## config.mk

```make
export PLATFORM = ihp-sg13g2
export DESIGN_NAME = control_sequencer
export DESIGN_NICKNAME = d
export VERILOG_FILES = /design/src/rtl/control_sequencer.sv
export SDC_FILE = /design/constraint.sdc
export NUM_CORES = 1
export LEC_CHECK = 0
export BUFFER_PORTS_ARGS = -buffer_cell sg13g2_buf_4
export CAP_MARGIN = 20
export CORE_AREA = 18 18 81 84
export DETAILED_ROUTE_END_ITERATION = 8
export DIE_AREA = 0 0 99 102
export GPL_ROUTABILITY_DRIVEN = 0
export PLACE_DENSITY = 0.58
export REMOVE_ABC_BUFFERS = 1
export SYNTH_ARGS = -nofsm -noshare
export SYNTH_HDL_FRONTEND = slang
export SYNTH_SLANG_ARGS = --single-unit
```

## constraint.sdc

```tcl
create_clock -name Clock -period 0.8 [get_ports Clock]
set_input_delay 0.04 -clock Clock [delete_from_list [all_inputs] [get_ports Clock]]
set_output_delay 0.04 -clock Clock [all_outputs]
set_load 0.05 [all_outputs]
```

## src/rtl/control_sequencer.sv

```systemverilog
// Control sequencer: steps the fetch/execute cycle and decodes each step into the ALUSystem control word.
// Optional single-step gating of FETCH_L is enabled by defining CU_STEP_EN (adds the Step input).
module control_sequencer (
    input  logic        Clock,
    input  logic        Reset,
`ifdef CU_STEP_EN
    input  logic        Step,
`endif
    input  logic [15:0] IR_Out,
    input  logic [3:0]  ALU_Flags,
    output logic [40:0] Ctrl,
    output logic [2:0]  SC,
    output logic        Halted,
    output logic        Illegal
);

    // State encodings double as the visible SC value.
    typedef enum logic [2:0] {
        S_FETCH_L = 3'd0,
        S_FETCH_H = 3'd1,
        S_EXEC    = 3'd2,
        S_EXEC2   = 3'd3,
        S_INIT    = 3'd4,
        S_HALT    = 3'd7
    } state_t;

    typedef struct packed {
        logic [2:0] rf_o1_sel;
        logic [2:0] rf_o2_sel;
        logic [1:0] rf_fun_sel;
        logic [3:0] rf_rsel;
        logic [3:0] rf_tsel;
        logic [3:0] alu_fun_sel;
        logic [1:0] arf_out_a_sel;
        logic [1:0] arf_out_b_sel;
        logic [1:0] arf_fun_sel;
        logic [3:0] arf_rsel;
        logic       ir_lh;
        logic       ir_enable;
        logic [1:0] ir_fun_sel;
        logic       mem_wr;
        logic       mem_cs;
        logic [1:0] mux_a_sel;
        logic [1:0] mux_b_sel;
        logic       mux_c_sel;
    } ctrl_t;

    localparam logic [3:0] OP_NOP = 4'h0;
    localparam logic [3:0] OP_LDI = 4'h1;
    localparam logic [3:0] OP_ADD = 4'h2;
    localparam logic [3:0] OP_AND = 4'h3;
    localparam logic [3:0] OP_BRA = 4'h4;
    localparam logic [3:0] OP_BNE = 4'h5;
    localparam logic [3:0] OP_ST  = 4'h6;
    localparam logic [3:0] OP_LD  = 4'h7;
    localparam logic [3:0] OP_HLT = 4'h8;

    state_t      state;
    ctrl_t       ctrl_w;
    logic [3:0]  opcode;
    logic [1:0]  rd, rs1, rs2;
    logic [3:0]  rd_onehot;
    logic        flag_z;
    logic        fetch_go;
    logic        unused_bits;

    assign opcode    = IR_Out[15:12];
    assign rd        = IR_Out[11:10];
    assign rs1       = IR_Out[9:8];
    assign rs2       = IR_Out[7:6];
    assign rd_onehot = 4'b1000 >> rd;
    assign flag_z    = ALU_Flags[3];
    // Immediate bits and C/N/O flags feed the datapath directly, not this decoder.
    assign unused_bits = ^{IR_Out[5:0], ALU_Flags[2:0]};

`ifdef CU_STEP_EN
    assign fetch_go = Step;
`else
    assign fetch_go = 1'b1;
`endif

    // NOTE: sequential state uses non-blocking assignments so every flop samples pre-edge values.
    always_ff @(posedge Clock or negedge Reset) begin
        if (!Reset) begin
            state <= S_INIT;
        end else begin
            case (state)
                S_INIT:    state <= S_FETCH_L;
                S_FETCH_L: if (fetch_go) state <= S_FETCH_H;
                S_FETCH_H: state <= S_EXEC;
                S_EXEC: begin
                    if (opcode == OP_LD)       state <= S_EXEC2;
                    else if (opcode == OP_HLT) state <= S_HALT;
                    else                       state <= S_FETCH_L;
                end
                S_EXEC2:   state <= S_FETCH_L;
                S_HALT:    state <= S_HALT;
                default:   state <= S_INIT;
            endcase
        end
    end

    always_comb begin
        // NOTE: start from the IDLE word so every path assigns every bit and no latch is inferred.
        ctrl_w        = '0;
        ctrl_w.mem_cs = 1'b1;
        Illegal       = 1'b0;
        case (state)
            S_INIT: begin
                ctrl_w.rf_rsel     = 4'b1111;
                ctrl_w.rf_tsel     = 4'b1111;
                ctrl_w.rf_fun_sel  = 2'b11;
                ctrl_w.arf_rsel    = 4'b1110;
                ctrl_w.arf_fun_sel = 2'b11;
            end
            S_FETCH_L, S_FETCH_H: begin
                if (state == S_FETCH_H || fetch_go) begin
                    ctrl_w.mem_cs      = 1'b0;
                    ctrl_w.ir_enable   = 1'b1;
                    ctrl_w.ir_fun_sel  = 2'b10;
                    ctrl_w.ir_lh       = (state == S_FETCH_H);
                    ctrl_w.arf_rsel    = 4'b1000;
                    ctrl_w.arf_fun_sel = 2'b01;
                end
            end
            S_EXEC: begin
                case (opcode)
                    OP_NOP, OP_HLT: ;
                    OP_LDI: begin
                        ctrl_w.mux_a_sel  = 2'b01;
                        ctrl_w.rf_fun_sel = 2'b10;
                        ctrl_w.rf_rsel    = rd_onehot;
                    end
                    OP_ADD, OP_AND: begin
                        ctrl_w.rf_o1_sel   = {1'b1, rs1};
                        ctrl_w.rf_o2_sel   = {1'b1, rs2};
                        ctrl_w.alu_fun_sel = (opcode == OP_ADD) ? 4'b0100 : 4'b0111;
                        ctrl_w.rf_fun_sel  = 2'b10;
                        ctrl_w.rf_rsel     = rd_onehot;
                    end
                    OP_BRA, OP_BNE: begin
                        // BNE with Z set falls through as the IDLE word.
                        if (opcode == OP_BRA || !flag_z) begin
                            ctrl_w.arf_fun_sel = 2'b10;
                            ctrl_w.arf_rsel    = 4'b1000;
                            ctrl_w.mux_b_sel   = 2'b01;
                        end
                    end
                    OP_ST: begin
                        ctrl_w.rf_o1_sel     = {1'b1, rs1};
                        ctrl_w.alu_fun_sel   = 4'b0000;
                        ctrl_w.arf_out_b_sel = 2'b01;
                        ctrl_w.mem_cs        = 1'b0;
                        ctrl_w.mem_wr        = 1'b1;
                    end
                    OP_LD: begin
                        ctrl_w.arf_out_b_sel = 2'b01;
                        ctrl_w.mem_cs        = 1'b0;
                    end
                    default: Illegal = 1'b1;
                endcase
            end
            S_EXEC2: begin
                ctrl_w.arf_out_b_sel = 2'b01;
                ctrl_w.mem_cs        = 1'b0;
                ctrl_w.mux_a_sel     = 2'b10;
                ctrl_w.rf_fun_sel    = 2'b10;
                ctrl_w.rf_rsel       = rd_onehot;
            end
            default: ;
        endcase
    end

    assign Ctrl   = ctrl_w;
    assign SC     = state;
    assign Halted = (state == S_HALT);

endmodule

```

==> metrics.cfg, run 1 <==
[outcome]
status=finished, violations left
violations=setup timing

[global_route]
grtUsageTotal=0.0499
antenna_found_initial=0
grt_max_degree=9
grt_pass1_wl_um=5520
grt_pass1_vias=754
grt_overflow=0

[die]
die_area_um2=10100
start_util=0.211
design.core.area_um2=4010
rows=17
fp.dieH_um=102
die_width_um=99
ioPinCount=68
tap_cells=0

[timing]
worst_pin_slew_ps=211
post-route-min-period_ps=994
finalHoldViolations=0
slew_headroom=0.916
final.setup_skew_ps=0.0468
setup_slack_ps=-194
drv_fanout=0
slew_violations=0
rsz0062_at_grt=yes
setup_viol=36
fmax_ghz=1.01
fin_crit_sh=1.24

[layout]
final-instance-count-excl-fill=153
final_net_count=176
fillerInstances=219
area_delta_synth_final_pct=178
num_antenna_cells=0
drive_gt1_frac=0.621
largest_register_ffs=3

[clock_network]
clkTransAtPathRegs_ps=30
cts_tree=built
cts_hold_buf=0
htree_levels=1
cts.sinks=3
cts_buffers=3
insertion_delay_ps=130
clockRootBuffer=buf_2
clk_path_buf_depth=2

[logic_synthesis]
avgSynthCellArea_um2=9.97
synthCells=85
synth_top_area_frac=0.173
synth_seq_area_share=0.173
synth_area_um2=847
yosysWarnings=1
synthTopCellsByArea=dfrbpq_1, buf_1, and2_1, nand2_1, o21ai_1
synth.largest_area_cell=dfrbpq_1
ys_ff_latch=3
ys_types=20

[worst_setup_path]
start_kind=register
ff2ff_setup_slack_ps=-100
cp.arrival_ps=950
worstSetupPathType=reg2out
cp.required_ps=760
cp-end-kind=primary output
cp_max_fo=6
reg2reg_depth=5

[placement]
placed_cells=139
dpl_worst_slack_ps=-76.8
post-dp-hpwl_um=2910
portBuffers=50

[flow_run]
cap_violations=0

[detailed_routing]
drt-initial-drc-count=41
vias=756
wire_per_inst_um=25.5
via_per_inst=4.94
remaining_drc_errors=0
routed_wl_um=3910
drt_first_pass_iters=4
postRouteAntennaNets=0

[power]
vdd_drop_max_mv=4.33
power_density_nw_per_um2=172
leakage_nw=141

[worst_hold_path]
hold_path.class=in2async

==> timing repair <==
item | 4_1_cts | 5_1_grt
endpoints found under the setup margin | 38 | 38
setup buffers | 3 | 7
pin swaps | 16 | 15
gates resized for setup | 33 | 49
==> Yosys cell counts, drive strengths merged <==
| cell type | count |
|---|---|
| buf | 18 |
| dfrbpq | 3 |
| nand2 | 10 |
| nor2b | 5 |
| nand3 | 3 |
| a21oi | 1 |
| or3 | 1 |
| o21ai | 8 |
| nor3 | 1 |
| nand3b | 2 |
| tielo | 1 |
| nor2 | 7 |
| and2 | 8 |
| or2 | 2 |
| inv | 7 |
| and4 | 3 |
| nand4 | 5 |
==> stage by stage <==
step,util,area [um2],total power (W),setup TNS [ps],hold slack (ps)
2_1_floorplan,-,766,0.000236,-16110,137
3_3_place_gp,0.403,1610,0.000280,-144,224
3_5_place_dp,0.403,1610,0.000281,-454,224
4_1_cts,0.478,1920,0.000407,-4370,83.2
5_1_grt,0.586,2350,0.000427,-6210,77.4
6_report,0.586,2350,0.000405,-3900,88.8
==> layer usage <==
metal | wire length (um) | global-route usage | part of all wire | vias up
Metal2 | 2310 | 0.135 | 0.59 | 352
Metal3 | 1560 | 0.0706 | 0.40 | 8
Metal4 | 39 | 0 | 0.010 | 0
Metal5 | 0 | 0 | 0 | -
Metal1 | - | - | - | 396
==> critical path, stage by stage, from the launching register on <==
cell	delay, ps
dfrbpq_2	190
buf_2	80
buf_8	80
and2_2	110
nand3b_1	80
o21ai_1	120
buf_4	170
==> layout by cell type, fill, tap and decap left out, types with 5 or more instances in the layout <==
cell	count
buf_16	8
buf_8	26
nand4_1	5
buf_2	10
nand2_1	5
buf_4	24
nand2_2	5
o21ai_1	8
buf_1	10
tielo	8
nor2_2	5
==> worst paths after layout <==
check	start	end
min in group Clock	IR_Out[15]	SC[0]
max reg2reg	SC[1]	SC[2]
max in group asynchronous	Reset	SC[0]
max	SC[1]	Ctrl[30]
min reg2reg	SC[2]	SC[0]
min	Reset	SC[1]
==> logic make-up (layout without fill, tap and decap cells) <==
family,Yosys count,in the layout,synth area share
AOI/OAI and AO/OA,9,9,0.0964
buffers and inverters,25,86,0.201
DFF,3,3,0.173
other,1,8,0.00857
and+or+nand+nor,47,47,0.520
==> final cells by class <==
type                            count  area [um2]  area share
Timing Repair Buffer               75        1460       0.621
Multi-Input combinational cell     56         573       0.244
Sequential cell                     3         152      0.0648
Inverter                            7        74.4      0.0316
Tie cell                            8        58.1      0.0247
Clock buffer                        3        27.2      0.0116
Clock inverter                      1        5.44     0.00231
==> power breakdown <==
| group | switching, W | total [W] | internal (W) |
|---|---|---|---|
| logic | 0.0000615 | 0.0000955 | 0.0000339 |
| clock network | 0.0000436 | 0.000120 | 0.0000767 |
| registers | 0 | 0.000190 | 0.000190 |
| total | 0.000105 | 0.000405 | 0.000300 |
Power figures use the tool's default switching activity.
==> inputs of run 2 (changes only) <==
--- a/config.mk
+++ b/config.mk
@@ -11,7 +11,7 @@
 export DETAILED_ROUTE_END_ITERATION = 8
 export DIE_AREA = 0 0 99 102
 export GPL_ROUTABILITY_DRIVEN = 0
-export PLACE_DENSITY = 0.58
+export PLACE_DENSITY = 0.56
 export REMOVE_ABC_BUFFERS = 1
 export SYNTH_ARGS = -nofsm -noshare
 export SYNTH_HDL_FRONTEND = slang
==> constraint.sdc (replaced) <==
create_clock -name Clock -period 1.2 [get_ports Clock]
set_input_delay 0.06 -clock Clock [delete_from_list [all_inputs] [get_ports Clock]]
set_output_delay 0.06 -clock Clock [all_outputs]
set_load 0.05 [all_outputs]
==> run 2 against run 1 <==
Net effect:
- the run now ends clean
- non-clock buffer count is 22 lower
- worst setup slack better by 290 ps
- sequential share of layout area grew 3.0 points
- register-to-register slack gained 370 ps
- wire length decreased by 19%
- clock skew is 0.88 ps higher
- sequential cell count stayed put
- cell area down 34%
- critical endpoint is now Ctrl[22]
==> metrics.cfg, run 2 (synthesis results as in run 1) <==
[outcome]
status=completed

[placement]
dpl_worst_slack_ps=185
dpl_cell_area_um2=1510
post-dp-hpwl_um=2800
portBuffers=50

[worst_setup_path]
reg2reg_depth=4
crit_chain=nor2b_2 > and4_2 > and2_1 > buf_4
crit_cells=4
cp_max_fo=6
startpoint=SC[2]
slowest_stage=and4_2
cp-end-kind=primary output
slowest_delay_ps=240
start_kind=register
worstSetupPathType=reg2out
cp.required_ps=1140
r2r_start=SC[0]
cp.arrival_ps=1040
path_buf_inv=1
cp_top_family=simple AND/OR/NAND/NOR gates

[timing]
fin_setup_tns_ps=0
final.setup_skew_ps=0.922
drv_fanout=0
post-route-min-period_ps=1100
worst_pin_slew_ps=230
slew_headroom=0.908
slew_violations=0
rsz0062_at_grt=no
setup_slack_ps=99.5
fin_crit_sh=0.917
fmax_ghz=0.909
fin_hold_ws_ps=107
setup_viol=0
finalHoldViolations=0

[clock_network]
cts.sinks=3
clockRootBuffer=buf_2
cts_resized=0
cts_hold_buf=0
insertion_delay_ps=130
cts_setup_buffers=0
clk_path_buf_depth=2
cts_tree=built
htree_levels=1
cts_buffers=3
clkTransAtPathRegs_ps=30

[detailed_routing]
wire_per_inst_um=24.0
routed_wl_um=3150
drt_first_pass_iters=4
vias=636
postRouteAntennaNets=0
drt-initial-drc-count=54
remaining_drc_errors=0
via_per_inst=4.85

[die]
rows=17
tap_cells=0
die_width_um=99
fp.dieH_um=102
ioPinCount=68
start_util=0.211
design.core.area_um2=4010
die_area_um2=10100

[power]
p_sw_frac=0.254
switchingPower_w=0.0000681
seqPwrFrac=0.470
p_int_w=0.000199
comb_power_share=0.230
clkPwrFrac=0.301
vdd_drop_max_mv=4.99
leakage_nw=164
power_density_nw_per_um2=172

[global_route]
grt_max_degree=9
grtUsageTotal=0.0445
antenna_found_initial=0
grt_pass1_wl_um=4870
grt_overflow=0
grt_pass1_vias=667

[layout]
area_delta_synth_final_pct=83.5
num_antenna_cells=0
final_net_count=154
largest_register_ffs=3
final_cell_mix=buf_4, and2_1, nand2_1, o21ai_1, tielo
post-route-cell-area_um2=1550
drive_gt1_frac=0.450
final_common_cell=buf_4

[flow_run]
cap_violations=0

[worst_hold_path]
hold_path.class=in2async

[run 2: worst reg2reg max path, delay by kind of cell (launching register included)]
| family | cells | stage delay (ps) |
|---|---|---|
| simple gates | 3 | 430 |
| flops | 1 | 240 |
| buf+inv | 1 | 140 |
[run 2: area by class of cell]
class / count / area [um2]
sequential: 3 / 147
tie: 8 / 58.1
fill: 280 / 2450
multi-input combinational: 56 / 530
inverter: 7 / 39.9
clock inverter: 1 / 5.44
clock buffer: 3 / 27.2
timing repair buffer: 53 / 748
[run 2: power by group through the flow]
stage / Clock, W / Sequential, W / Combinational [W]
final: 0.0000804 / 0.000126 / 0.0000615
after detailed placement: 0 / 0.000127 / 0.0000600
after global placement: 0 / 0.000127 / 0.0000598
after global routing: 0.0000948 / 0.000125 / 0.0000654
after floorplan: 0 / 0.000127 / 0.0000304
after CTS: 0.0000833 / 0.000126 / 0.0000601
[run 2: routing by layer]
layer | global-route usage | vias to the layer above | wire length [um]
Metal5 | 0 | - | 0
Metal4 | 0 | 0 | 22
Metal3 | 0.0598 | 2 | 1290
Metal2 | 0.125 | 287 | 1830
Metal1 | - | 347 | -
[run 2: path summary, 6_finish.rpt]
path | slack [ps] | to
min in group Clock | 200 | SC[0]
worst max register to register | 270 | SC[2]
worst min register to register | 470 | SC[0]
worst min-delay path | 110 | SC[0]
max in group asynchronous | 1070 | SC[2]
worst max-delay path | 100 | Ctrl[22]
[run 2: stage by stage]
stage	cells	utilization	power [W]
after global routing	131	0.388	0.000286
final	131	0.388	0.000268
after CTS	131	0.386	0.000269
after floorplan	74	-	0.000157
after detailed placement	127	0.377	0.000187
after global placement	127	0.377	0.000186
